**config.mk**
```make
export PLATFORM = asap7
export DESIGN_NAME = hazard_scoreboard
export DESIGN_NICKNAME = d
export VERILOG_FILES = /design/src/rtl/hazard_scoreboard.sv
export SDC_FILE = /design/constraint.sdc
export NUM_CORES = 1
export LEC_CHECK = 0
export BUFFER_PORTS_ARGS = -buffer_cell BUFx2_ASAP7_75t_R
export CORE_UTILIZATION = 51
export CORNER = TC
export CTS_CLUSTER_SIZE = 25
export DETAILED_ROUTE_END_ITERATION = 8
export GPL_ROUTABILITY_DRIVEN = 0
export PLACE_DENSITY = 0.73
export RECOVER_POWER = 100
export SLEW_MARGIN = 10
export SYNTH_ARGS = -nofsm -noshare
export SYNTH_HDL_FRONTEND = slang
export SYNTH_SLANG_ARGS = --single-unit
```
**constraint.sdc**
```tcl
# times in ps, capacitances in fF
create_clock -name clk -period 640 [get_ports clk]
set_clock_uncertainty 15 [all_clocks]
set_input_delay 128 -clock clk [delete_from_list [all_inputs] [get_ports clk]]
set_output_delay 128 -clock clk [all_outputs]
set_load 1 [all_outputs]
```
**src/rtl/hazard_scoreboard.sv**
```systemverilog
// Scoreboard hazard unit: per-register pending-write counters drive ID stalls.
// Optional stall-cycle counter enabled by defining HAZ_STALL_CNT_EN.
module hazard_scoreboard #(
    parameter int NREGS     = 16,
    parameter int RIDX_W    = 4,
    parameter int CNT_W     = 2,
    parameter int R0_ZERO   = 1,
    parameter int WB_BYPASS = 0
) (
    input  logic              clk,
    input  logic              rst,
    input  logic              id_valid,
    input  logic [RIDX_W-1:0] id_rs1,
    input  logic [RIDX_W-1:0] id_rs2,
    input  logic              id_rs1_used,
    input  logic              id_rs2_used,
    input  logic [RIDX_W-1:0] id_rd,
    input  logic              id_rd_we,
    input  logic              wb_valid,
    input  logic [RIDX_W-1:0] wb_rd,
    input  logic              kill_valid,
    input  logic [RIDX_W-1:0] kill_rd,
    input  logic              mc_busy,
    output logic              if_id_stall,
    output logic              id_ex_stall,
    output logic              issue,
    output logic [NREGS-1:0]  pending,
    output logic [15:0]       stall_cycles
);

    localparam logic [CNT_W-1:0] CNT_MAX = '1;
    localparam logic [CNT_W-1:0] CNT_ONE = CNT_W'(1);

    logic [CNT_W-1:0] cnt     [NREGS];
    logic [CNT_W-1:0] cnt_nxt [NREGS];

    logic rs1_trk, rs2_trk, rd_trk;
    logic rs1_byp, rs2_byp;
    logic rs1_haz, rs2_haz, sat_haz;
    logic stall;

    // Register 0 is never tracked when hardwired.
    assign rs1_trk = !(R0_ZERO != 0 && id_rs1 == '0);
    assign rs2_trk = !(R0_ZERO != 0 && id_rs2 == '0);
    assign rd_trk  = !(R0_ZERO != 0 && id_rd == '0);

    // Same-cycle writeback of the last outstanding write frees the source.
    assign rs1_byp = (WB_BYPASS != 0) && wb_valid &&
                     wb_rd == id_rs1 && cnt[id_rs1] == CNT_ONE;
    assign rs2_byp = (WB_BYPASS != 0) && wb_valid &&
                     wb_rd == id_rs2 && cnt[id_rs2] == CNT_ONE;

    assign rs1_haz = id_rs1_used && rs1_trk &&
                     cnt[id_rs1] != '0 && !rs1_byp;
    assign rs2_haz = id_rs2_used && rs2_trk &&
                     cnt[id_rs2] != '0 && !rs2_byp;
    assign sat_haz = id_valid && id_rd_we && rd_trk &&
                     cnt[id_rd] == CNT_MAX;

    assign stall = id_valid &&
                   (rs1_haz || rs2_haz || sat_haz || mc_busy);

    assign if_id_stall = stall;
    assign id_ex_stall = stall;
    assign issue       = id_valid && !stall;

    genvar r;
    for (r = 0; r < NREGS; r++) begin : g_reg
        assign pending[r] = |cnt[r];
        if (R0_ZERO != 0 && r == 0) begin : g_zero
            assign cnt_nxt[r] = '0;
        end else begin : g_cnt
            logic             inc;
            logic [1:0]       dec;
            logic [CNT_W:0]   up;
            logic [CNT_W:0]   dn;
            assign inc = issue && id_rd_we && id_rd == RIDX_W'(r);
            assign dec = 2'(wb_valid && wb_rd == RIDX_W'(r)) +
                         2'(kill_valid && kill_rd == RIDX_W'(r));
            assign up  = {1'b0, cnt[r]} + (CNT_W+1)'(inc);
            assign dn  = (CNT_W+1)'(dec);
            // Over-decrement is a protocol error; clamp at zero.
            assign cnt_nxt[r] = (up < dn) ? '0 : CNT_W'(up - dn);
        end
    end

    // Pending counters; reset drops all in-flight tracking.
    always_ff @(posedge clk) begin
        for (int i = 0; i < NREGS; i++) begin
            cnt[i] <= rst ? '0 : cnt_nxt[i];
        end
    end

`ifdef HAZ_STALL_CNT_EN
    logic [15:0] sc_q;

    // Saturating count of stalled cycles.
    always_ff @(posedge clk) begin
        if (rst) begin
            sc_q <= '0;
        end else if (stall && sc_q != 16'hFFFF) begin
            sc_q <= sc_q + 16'd1;
        end
    end

    assign stall_cycles = sc_q;
`else
    assign stall_cycles = '0;
`endif

endmodule

```
Word-level counts from Yosys, hierarchy flattened
Memory sizes are Yosys's and may differ from the RTL's.
Cells that the tools add are included.
Word-level totals
  register bits after elaboration: 0
  latch bits: 0
  bits in writable memories: 32
  bits in read-only memories: 0
  output and inout port bits: 35
  word-level logic and storage cells: 220
  memories kept: 1
Cells by class
  $add $sub $neg: 45
  $mul: 0
  divide/modulo/power cells: 0
  $lt $le $gt $ge: 15
  equal/unequal tests: 46
  shift-type cells: 0
  mux-type cells: 30
  bitwise gates (word level): 0
  reduce and logical (&&, ||, !) cells: 83
Memory list
  cnt: words 16, bits a word 2, rd ports 19, clocked after memory_dff 0, write ports 16, RTL line 34  | logic [CNT_W-1:0] cnt [NREGS];
Operator list (number)
  $eq A4 B4 Y1 const B: 24
  $mux W2: 30
  $logic_and A1 B1 Y1: 55
  $eq A4 B3 Y1 const B: 12
  $add A2 B1 Y3: 15
  $lt A3 B2 Y1: 15
  $reduce_or A2 Y1: 16
  $add A1 B1 Y2: 15
  $sub A2 B2 Y2: 15
  $eq A4 B2 Y1 const B: 6
  $eq A4 B1 Y1 const B: 3
  $logic_not A4 Y1: 3
  $logic_not A1 Y1: 4
  $reduce_bool A2 Y1: 2
  $logic_or A1 B1 Y1: 3
  $eq A2 B2 Y1 const B: 1

Longest topological paths before layout
Gate-level depths: netlist of the first run.
  word-level depth: 16
  gate-level depth with buffers: 16

Worst setup path after synthesis of the first run
Ideal clock, no wire load.
  kind: input -> register
  start: input id_rs2[0]
  end: memory cnt[6][0]
  arrival time: 542.1 ps
  data required time: 609.3 ps
  setup slack: 67.2 ps
  stages: 16
  path buffers: 3
  cells stage by stage: BUFx2 -> NAND3x1 -> OA211x2 -> OR3x1 -> AO33x2 -> BUFx6f -> AO211x2 -> BUFx3 -> OA21x2 -> OA21x2 -> FAx1 -> INVx1 -> OR3x1 -> NOR2x1 -> OA211x2 -> OR2x2
RTL lines
  start: declaration: RTL line 14  | input logic [RIDX_W-1:0] id_rs2,
  end: declaration: RTL line 34

Worst setup path in the final report of the first run
  start: input id_rd[0]
  end: output if_id_stall
Between the ends
  word-level cells in the longest chain between the ends: 7
  elaborated cells between the ends (all ways): 9
  those cells by class: eq/ne: 1; reduce/logical: 7; memory: 1
RTL lines
  start: declaration: RTL line 17  | input logic [RIDX_W-1:0] id_rd,
  branches (longest 3 deep; another with $mem_v2 Z16 W2)
  $logic_and A1 B1 Y1 *: RTL line 57  | assign sat_haz = id_valid && id_rd_we && rd_trk &&
  $logic_or A1 B1 Y1 * (2 in a row): RTL line 61  | (rs1_haz || rs2_haz || sat_haz || mc_busy);
  $logic_and A1 B1 Y1 *: RTL line 60  | assign stall = id_valid &&
  end: declaration: RTL line 24  | output logic if_id_stall,
Every way passes the cells marked *.

==> impl_metrics.json, run 1 <==
{
  "timing.final.crit_period_ps": 601,
  "drc": 0,
  "initial_core_util": 0.526,
  "finalCritPeriodShare": 0.940,
  "clock-root-buffer": "BUFx4",
  "synth_compound_area_frac": 0.212,
  "top_register": "cnt",
  "final.setup.tns_ps": 0,
  "ioPinCount": 64,
  "yosys.area_share.simple": 0.444,
  "cts_tree": "done",
  "grt_pass1_vias": 4986,
  "crit_required_ps": 497,
  "worst_pin_slew_ps": 127,
  "io_buffer_count": 46,
  "timing_worst_setup_path_type": "input pin to output pin",
  "dr_wl_m4_um": 170,
  "drtIter0Drc": 195,
  "p_comb_frac": 0.408,
  "vias_per_cell": 7.74,
  "power.share.clock": 0.216,
  "place_hpwl_um": 1210,
  "hold_violations": 0,
  "netlist_instances": 615,
  "wl_m2_um": 574,
  "synth_area_um2": 65.7,
  "num_rows": 41,
  "postPlaceCellArea_um2": 68.1,
  "die_height_um": 13.4,
  "netlist-cell-type-count": 34,
  "p_int_w": 0.000107,
  "cp_slowest_cell": "OR2x2",
  "powerDensity_nw_per_um2": 2540,
  "sequentialPowerShare": 0.377,
  "max_stage_delay_ps": 52,
  "rsz0062_at_grt": "no",
  "r2r-start": "cnt[13][0]",
  "rrSetupSlack_ps": 76,
  "synthFlopType": "DFFHQNx1",
  "hold-worst-slack_ps": 83.0,
  "drt_wl_total_um": 1530,
  "setup-violations-final": 0,
  "core_um2": 125,
  "cts.sinks": 30,
  "clock_latency_ps": 56,
  "start_kind": "input pin",
  "cts_made_buffers": 5,
  "worstHoldStart": "cnt[10][1]",
  "p_leak_nw": 60.2,
  "vias": 5506,
  "crit_path_end_kind": "output pin",
  "htreeDepth": 2,
  "reg2reg_depth": 14,
  "postRouteAntennaNets": 0,
  "hp-class": "flip-flop to flip-flop",
  "grt_overflow": 0,
  "syn_to_final_growth_pct": 4.17,
  "ys_warn_count": 1,
  "path_clk_slew_ps": 20,
  "antenna_cells": 0,
  "drive_gt1_frac": 0.318,
  "cts_setup_buffers": 0,
  "synthArstFlopShare": 0,
  "worstReg2RegEnd": "cnt[3][0]",
  "clockBufferDepth": 2,
  "critPathBufInv": 3,
  "switchingPower_w": 0.0000668,
  "cts_resized": 0,
  "final_cell_mix": "INVx1 (73), NAND2x1 (56), OR3x1 (55), AND3x1 (51), BUFx2 (48)",
  "gr-usage-all-layers": 0.104,
  "dieArea_um2": 178,
  "grt_max_degree": 32,
  "cts_hold_buf": 0,
  "first_pass_iters": 4,
  "synth_xor_xnor_area_share": 0.0415,
  "cp_top_family": "compound AO/OA/AOI/OAI gates",
  "reg_top3": "cnt (30)",
  "critPathMostFrequentCell": "BUFx2",
  "cap_violations": 0,
  "slew_viol_final": 0,
  "slew_headroom": 0.604,
  "clock.fmax_mhz": 1660,
  "nets": 674,
  "routed-wl-m3_um": 746,
  "outcome": "complete, no violations",
  "crit_chain": "BUFx2 -> INVx1 -> OA211x2 -> OA33x2 -> AND3x1 -> AO211x2 -> OR2x2 -> AND2x2 -> BUFx2",
  "final_common_cell": "INVx1",
  "yosys_register_bits": 30,
  "critical_path.max_fanout": 19,
  "hold_depth": 3,
  "grt_pass1_wl_um": 2400,
  "die_w_um": 13.4,
  "synth_comb_area_leader": "simple AND/OR/NAND/NOR gates",
  "cp.arrival_ps": 458,
  "synth_fa_ha_area_frac": 0.0466,
  "largest_register_ffs": 30,
  "ys_seq_area_frac": 0.133,
  "routedWlPerCell_um": 2.15,
  "p_sw_frac": 0.385,
  "vdd_ir_drop_max_mv": 1.60,
  "avgSynthCellArea_um2": 0.107,
  "stdcell_area_um2": 68.5,
  "hold_end": "cnt[10][1]"
}
## worst reg2reg max path: stages (launching register included)
cell and delay [ps]:
DFFHQNx1 87, INVx1 35, OA211x2 35, OA33x2 26, AND3x1 30, AO211x2 51, BUFx2 56, NOR3x1 42
OA21x2 33, FAx1 33, INVx1 22, OR4x1 39, INVx1 10, OA22x2 21, OR2x2 19
## how the worst max path moves through the flow
stage / to / cells after the start / startpoint / slack [ps]
after floorplan: cnt[6][0] / 16 / id_rs2[0] / 67
after global placement: cnt[12][0] / 15 / id_rd[0] / 27
after detailed placement: cnt[12][0] / 15 / id_rd[0] / 16
after CTS: if_id_stall / 9 / id_rd[0] / 55
after global routing: if_id_stall / 9 / id_rd[0] / 28
final: if_id_stall / 9 / id_rd[0] / 39
## power groups by stage
stage	clock network [W]	registers [W]	logic [W]
after floorplan	0	0.0000638	0.0000660
after global placement	0	0.0000674	0.0000705
after detailed placement	0	0.0000675	0.0000716
after CTS	0.0000377	0.0000653	0.0000718
after global routing	0.0000394	0.0000655	0.0000738
final	0.0000374	0.0000654	0.0000708
## synth_stat cells (2+ instances only)
master / n / share of area
AND2x2: 19 / 0.025
AND3x1: 51 / 0.068
AND4x1: 36 / 0.056
AO211x2: 2 / 0.0071
AO21x1: 2 / 0.0027
AO221x1: 2 / 0.0044
AO33x2: 2 / 0.0044
AOI211x1: 13 / 0.035
AOI21x1: 3 / 0.0053
AOI22x1: 6 / 0.013
BUFx2: 43 / 0.048
BUFx3: 14 / 0.019
BUFx6f: 3 / 0.0067
DFFHQNx1: 30 / 0.13
FAx1: 15 / 0.047
INVx1: 73 / 0.049
NAND2x1: 56 / 0.075
NAND2x2: 3 / 0.0067
NAND3x1: 8 / 0.020
NOR2x1: 32 / 0.043
NOR3x1: 8 / 0.020
OA211x2: 27 / 0.048
OA21x2: 42 / 0.065
OA22x2: 9 / 0.020
OR2x2: 18 / 0.024
OR3x1: 55 / 0.073
OR4x1: 21 / 0.033
XNOR2x2: 11 / 0.027
XOR2x2: 6 / 0.015
## kinds of logic after synthesis
| kind of cell | after synthesis |
|---|---|
| xor+xnor | 17 |
| flops | 30 |
| fa+ha+maj | 15 |
| simple gates | 308 |
| compound gates | 111 |
| buf+inv | 133 |
| other cells | 1 |
## per-stage QoR
step	utilization	total power [W]	instances	setup slack, ps
after global placement	0.545	0.000138	705	26.8
after floorplan	-	0.000130	631	67.2
after global routing	0.548	0.000179	711	28.4
after detailed placement	0.545	0.000139	705	16.3
after CTS	0.550	0.000175	711	55.2
final	0.548	0.000174	711	38.6
## layout make-up
| class | count | area [um2] |
|---|---|---|
| multi-input cells | 451 | 48.9 |
| inverters | 73 | 3.19 |
| fillers | 653 | 56.5 |
| tie cells | 17 | 0.744 |
| flip-flops and latches | 30 | 8.75 |
| clock buffers | 6 | 0.627 |
| well taps | 82 | 2.39 |
| repair buffers | 52 | 3.91 |
## routing by layer
metal	track usage	share of wire
M2	0.248	0.38
M6	0	0.00065
M7	0	0
M3	0.207	0.49
M4	0.0271	0.11
M5	0.0237	0.024
(Power assumes the default switching activity.)
==> inputs of run 2 (changes only) <==
--- a/config.mk
+++ b/config.mk
@@ -6,12 +6,15 @@
 export NUM_CORES = 1
 export LEC_CHECK = 0
 export BUFFER_PORTS_ARGS = -buffer_cell BUFx2_ASAP7_75t_R
-export CORE_UTILIZATION = 51
+export CELL_PAD_IN_SITES_DETAIL_PLACEMENT = 0
+export CELL_PAD_IN_SITES_GLOBAL_PLACEMENT = 1
+export CORE_UTILIZATION = 46
 export CORNER = TC
+export CTS_BUF_LIST = BUFx16f_ASAP7_75t_R
 export CTS_CLUSTER_SIZE = 25
 export DETAILED_ROUTE_END_ITERATION = 8
 export GPL_ROUTABILITY_DRIVEN = 0
-export PLACE_DENSITY = 0.73
+export PLACE_DENSITY_LB_ADDON = 0.1
 export RECOVER_POWER = 100
 export SLEW_MARGIN = 10
 export SYNTH_ARGS = -nofsm -noshare
==> run 2 against run 1 <==
  * Core utilization down 4.1 points
  * Fmax up 0.76%
  * Non-clock buffer count grew 2
  * Final area increased by 2.1%
  * Register-to-register slack gained 22 ps
  * Clock-buffer cell count is 1 lower
  * Cell count rose by 1.1%
  * Die area rose by 9.2%
  * Critical path depth up 7
  * Global-route usage decreased by 0.27 points
  * Combinational power rose by 1%
==> impl_metrics.json, run 2 (same netlist as run 1, synthesis figures left out) <==
{
  "outcome": "complete, no violations",
  "p_leak_nw": 62.4,
  "cts_hold_buf": 0,
  "drtIter0Drc": 114,
  "hp-class": "flip-flop to flip-flop",
  "p_sw_frac": 0.337,
  "dpl.cell_count": 711,
  "postRouteAntennaNets": 0,
  "wl_m2_um": 654,
  "power_w": 0.000220,
  "clock_latency_ps": 41,
  "r2r-start": "cnt[7][0]",
  "cp_slowest_cell": "BUFx2",
  "reg_top3": "cnt (30)",
  "top_register": "cnt",
  "p_int_w": 0.000146,
  "worst_pin_slew_ps": 130,
  "grt_max_degree": 41,
  "vias_per_cell": 7.57,
  "ioPinCount": 64,
  "dr_wl_m4_um": 146,
  "p_comb_frac": 0.325,
  "timing_worst_setup_path_type": "input pin to flip-flop",
  "worstHoldStart": "cnt[8][1]",
  "final_cell_mix": "INVx1 (74), NAND2x1 (56), OR3x1 (55), AND3x1 (51), BUFx2 (49)",
  "busiest_layer": "M2",
  "final.setup.tns_ps": 0,
  "max_stage_delay_ps": 49,
  "power.share.clock": 0.374,
  "die_w_um": 14.0,
  "nets": 676,
  "initial_core_util": 0.477,
  "grt_pass1_vias": 4837,
  "die_height_um": 14.0,
  "cts_resized": 0,
  "largest_register_ffs": 30,
  "first_pass_iters": 3,
  "drive_gt1_frac": 0.321,
  "place_hpwl_um": 1300,
  "cts_tree": "done",
  "m4_usage": 0.0251,
  "final_common_cell": "INVx1",
  "clockBufferDepth": 2,
  "drc": 0,
  "syn_to_final_growth_pct": 6.32,
  "critical_path.max_fanout": 20,
  "crit_required_ps": 652,
  "switchingPower_w": 0.0000743,
  "grt_pass1_wl_um": 2500,
  "cp_top_family": "buffers and inverters",
  "dieArea_um2": 195,
  "finalCritPeriodShare": 0.933,
  "rrSetupSlack_ps": 98,
  "cap_violations": 0,
  "hold_violations": 0,
  "clock-root-buffer": "BUFx16f",
  "crit_chain": "BUFx2 -> BUFx6f -> OR3x1 -> AND4x1 -> OA31x2 -> AO211x2 -> AO211x2 -> BUFx2 -> NOR3x1 -> OA21x2 -> FAx1 -> INVx1 -> OR4x1 -> INVx1 -> OA22x2 -> OR2x2",
  "start_kind": "input pin",
  "use_m2": 0.239,
  "hold_depth": 3,
  "slew_headroom": 0.595,
  "path_clk_slew_ps": 10,
  "slew_viol_final": 0,
  "rsz0062_at_grt": "no",
  "reg2reg_depth": 14,
  "sequentialPowerShare": 0.301,
  "grt_use_m3": 0.206,
  "num_rows": 43,
  "critPathBufInv": 5,
  "vdd_ir_drop_max_mv": 1.42,
  "final_util": 0.507,
  "setup-violations-final": 0,
  "cts_made_buffers": 5,
  "antenna_cells": 0,
  "hold-worst-slack_ps": 80.0,
  "routed-wl-m3_um": 797,
  "powerDensity_nw_per_um2": 3150,
  "gr-usage-all-layers": 0.101,
  "core_um2": 138,
  "cts.sinks": 30,
  "timing.final.crit_period_ps": 597,
  "vias": 5444,
  "hold_end": "cnt[8][1]",
  "cp.arrival_ps": 609,
  "crit_path_end_kind": "flip-flop",
  "io_buffer_count": 46,
  "grt_overflow": 0,
  "clock.fmax_mhz": 1680,
  "cts_setup_buffers": 0,
  "htreeDepth": 2,
  "drt_wl_total_um": 1630,
  "final_cell_count_no_fill": 719,
  "worstReg2RegEnd": "cnt[13][0]",
  "routedWlPerCell_um": 2.27
}
run 2: tightest hold or removal path, cell delays in order (launching register included):
cell and delay, ps:
DFFHQNx1 53, OA21x2 23, FAx1 13, AND3x1 18
run 2: final cells by class:
cell class | instances | area (um2)
Fill cell | 809 | 68.0
Multi-Input combinational cell | 451 | 48.9
Sequential cell | 30 | 8.75
Timing Repair Buffer | 54 | 4.07
Inverter | 73 | 3.19
Tap cell | 86 | 2.51
Clock buffer | 5 | 1.60
Tie cell | 17 | 0.744
Clock inverter | 3 | 0.160
run 2: power groups by stage:
stage / Sequential [W] / Clock, W / Combinational, W
global route: 0.0000667 / 0.0000848 / 0.0000750
CTS: 0.0000664 / 0.0000831 / 0.0000722
finish: 0.0000664 / 0.0000823 / 0.0000715
floorplan: 0.0000638 / 0 / 0.0000660
global placement: 0.0000675 / 0 / 0.0000714
detailed placement: 0.0000676 / 0 / 0.0000721
run 2: worst max path at each step:
stage,start,endpoint,slack (ps),cells after the start
floorplan,id_rs2[0],cnt[6][0],67,16
global placement,id_rd[1],cnt[3][0],31,16
detailed placement,id_rd[1],cnt[3][0],21,16
CTS,id_rd[1],cnt[3][0],66,16
global route,id_rd[1],cnt[3][0],34,16
finish,id_rd[1],cnt[3][0],43,16
run 2: per-stage QoR:
| step | setup WS, ps | area [um2] |
|---|---|---|
| after floorplan | 67.2 | 66.4 |
| after global placement | 31.3 | 68.2 |
| after detailed placement | 21.2 | 68.2 |
| after CTS | 65.5 | 70.0 |
| after global routing | 33.9 | 69.9 |
| final | 43.1 | 69.9 |
run 2: layer usage:
metal	vias to the layer above	share of wire
M3	316	0.49
M7	-	0
M2	2983	0.40
M1	2116	-
M6	0	0
M5	0	0.021
M4	29	0.089
==> inputs of run 3 (changes only) <==
--- a/config.mk
+++ b/config.mk
@@ -5,16 +5,18 @@
 export SDC_FILE = /design/constraint.sdc
 export NUM_CORES = 1
 export LEC_CHECK = 0
+export ABC_AREA = 1
 export BUFFER_PORTS_ARGS = -buffer_cell BUFx2_ASAP7_75t_R
+export CAP_MARGIN = 0
 export CELL_PAD_IN_SITES_DETAIL_PLACEMENT = 0
 export CELL_PAD_IN_SITES_GLOBAL_PLACEMENT = 1
-export CORE_UTILIZATION = 46
+export CORE_UTILIZATION = 45
 export CORNER = TC
 export CTS_BUF_LIST = BUFx16f_ASAP7_75t_R
 export CTS_CLUSTER_SIZE = 25
 export DETAILED_ROUTE_END_ITERATION = 8
 export GPL_ROUTABILITY_DRIVEN = 0
-export PLACE_DENSITY_LB_ADDON = 0.1
+export PLACE_DENSITY_LB_ADDON = 0.3
 export RECOVER_POWER = 100
 export SLEW_MARGIN = 10
 export SYNTH_ARGS = -nofsm -noshare
==> run 3 against run 2 <==
  * Clock power increased by 13%
  * Sequential share of layout area increased by 1.5 points
  * Die area decreased by 9.2%
  * Via count decreased by 24%
  * Sequential power decreased by 3.5%
  * Final area decreased by 11%
  * Register-to-register slack improved by 58 ps
  * Flip-flop and latch count unchanged
  * Cell count decreased by 11%
  * Critical path type unchanged
  * Critical endpoint is now cnt[7][1]
  * Largest power group unchanged
==> impl_metrics.json, run 3 <==
{
  "outcome": "complete, no violations",
  "final.setup.tns_ps": 0,
  "powerDensity_nw_per_um2": 3430,
  "first_pass_iters": 3,
  "final_common_cell": "INVx1",
  "drc": 0,
  "num_rows": 41,
  "finalCritPeriodShare": 0.890,
  "vdd_ir_drop_max_mv": 1.76,
  "path_clk_slew_ps": 10,
  "clockBufferDepth": 2,
  "drtIter0Drc": 18,
  "hp-class": "flip-flop to flip-flop",
  "cts_setup_buffers": 0,
  "io_buffer_count": 46,
  "grt_max_degree": 31,
  "ys_seq_area_frac": 0.152,
  "critical_path.max_fanout": 12,
  "cts_tree": "done",
  "reg_top3": "cnt (30)",
  "drive_gt1_frac": 0.214,
  "core_um2": 124,
  "yosys.cell_count.top_type": "INVx1",
  "ioPinCount": 64,
  "slew_headroom": 0.612,
  "yosys_register_bits": 30,
  "clock-root-buffer": "BUFx16f",
  "cts_resized": 0,
  "timing_worst_setup_path_type": "input pin to flip-flop",
  "dieArea_um2": 177,
  "drt_wl_total_um": 1200,
  "slew_viol_final": 0,
  "crit_required_ps": 651,
  "syn_to_final_growth_pct": 8.60,
  "worst_pin_slew_ps": 124,
  "routedWlPerCell_um": 1.86,
  "start_kind": "input pin",
  "postRouteAntennaNets": 0,
  "largest_register_ffs": 30,
  "ys_warn_count": 1,
  "synth_top_area_cell": "DFFHQNx1",
  "synth_area_um2": 57.4,
  "synth_top_area_frac": 0.152,
  "netlist-cell-type-count": 33,
  "antenna_cells": 0,
  "cts.sinks": 30,
  "fillers": 727,
  "netlist_instances": 525,
  "timing.final.crit_period_ps": 569,
  "place_hpwl_um": 1030,
  "grt_pass1_wl_um": 1930,
  "clock.fmax_mhz": 1760,
  "rsz0062_at_grt": "no",
  "ys_top_cells_by_area": "DFFHQNx1 (15%), NOR2x1 (9.7%), AOI21x1 (8.3%)",
  "cts_made_buffers": 5,
  "stdcell_area_um2": 62.4,
  "initial_core_util": 0.462,
  "vias_per_cell": 6.45,
  "grt_overflow": 0,
  "cts_hold_buf": 0,
  "setup-violations-final": 0,
  "dpl.cell_count": 634,
  "pre_cts_slack_ps": 51.6,
  "nets": 603,
  "p_leak_nw": 52.4,
  "crit_path_end_kind": "flip-flop",
  "postPlaceCellArea_um2": 60.7,
  "die_height_um": 13.3,
  "die_w_um": 13.3,
  "cap_violations": 0,
  "top_register": "cnt",
  "finalWorstSetupSlack_ps": 70.7,
  "htreeDepth": 2,
  "reg2reg_depth": 12,
  "synth_common_cells": "INVx1 (76), NOR2x1 (64), AOI21x1 (41), NAND2x1 (40)",
  "grt_pass1_vias": 4009,
  "hold_violations": 0,
  "final_cell_mix": "INVx1 (79), NOR2x1 (65), BUFx2 (46), AOI21x1 (41), NAND2x1 (40)",
  "avgSynthCellArea_um2": 0.109,
  "hold_depth": 3,
  "synthArstFlopShare": 0,
  "vias": 4138,
  "cp.arrival_ps": 580,
  "final_cell_count_no_fill": 642,
  "clock_latency_ps": 40,
  "hold-worst-slack_ps": 63.0,
  "gr-usage-all-layers": 0.0844,
  "synthFlopType": "DFFHQNx1"
}
==> run 3: kinds of logic after synthesis <==
group | after synthesis | share of synthesized area
other | 1 | 0.000761
flip-flops | 30 | 0.152
buffers and inverters | 120 | 0.125
AO/OA/AOI/OAI | 104 | 0.200
AND/OR/NAND/NOR | 240 | 0.427
XOR/XNOR | 15 | 0.0419
adder cells (fa/ha/maj) | 15 | 0.0533
==> run 3: through the flow <==
stage | total power, W | utilization
global placement | 0.000123 | 0.488
finish | 0.000214 | 0.502
global route | 0.000220 | 0.502
detailed placement | 0.000123 | 0.488
CTS | 0.000215 | 0.505
floorplan | 0.000116 | -
==> run 3: report_power, final <==
| part | switching (W) | internal (W) | total, W |
|---|---|---|---|
| registers | 0.00000385 | 0.0000602 | 0.0000641 |
| clock network | 0.0000275 | 0.0000652 | 0.0000927 |
| logic | 0.0000355 | 0.0000217 | 0.0000572 |
| total | 0.0000668 | 0.000147 | 0.000214 |
==> run 3: worst max-delay path, cell delays in order <==
cell and delay (ps):
BUFx2 41, INVx1 63, OAI21x1 26, AOI21x1 16
NOR2x1 16, NAND2x1 15, AOI21x1 21, NAND3x1 44
NOR3x1 62, NAND3x1 38, AND2x2 31, FAx1 45
AND3x1 27
==> run 3: layout make-up <==
cell class | count | area (um2) | share of cell area
Sequential cell | 30 | 8.75 | 0.140
Tap cell | 82 | 2.39 | 0.0383
Tie cell | 17 | 0.744 | 0.0119
Inverter | 83 | 3.78 | 0.0605
Clock inverter | 2 | 0.117 | 0.00187
Clock buffer | 6 | 1.92 | 0.0308
Timing Repair Buffer | 48 | 3.53 | 0.0566
Multi-Input combinational cell | 374 | 41.2 | 0.660
==> run 3: per-layer routing <==
metal	vias to the layer above	GRT usage	wire [um]
M7	-	0	0
M6	0	0	0
M5	0	0.0206	27
M4	26	0.0217	75
M3	169	0.176	596
M2	2266	0.192	498
M1	1677	-	-
==> run 3: final timing paths <==
check / from / endpoint / slack [ps]
max: id_rd[1] / cnt[7][1] / 71
min: cnt[1][0] / cnt[1][0] / 63
max reg2reg: cnt[5][0] / cnt[7][1] / 156
min reg2reg: cnt[1][0] / cnt[1][0] / 63
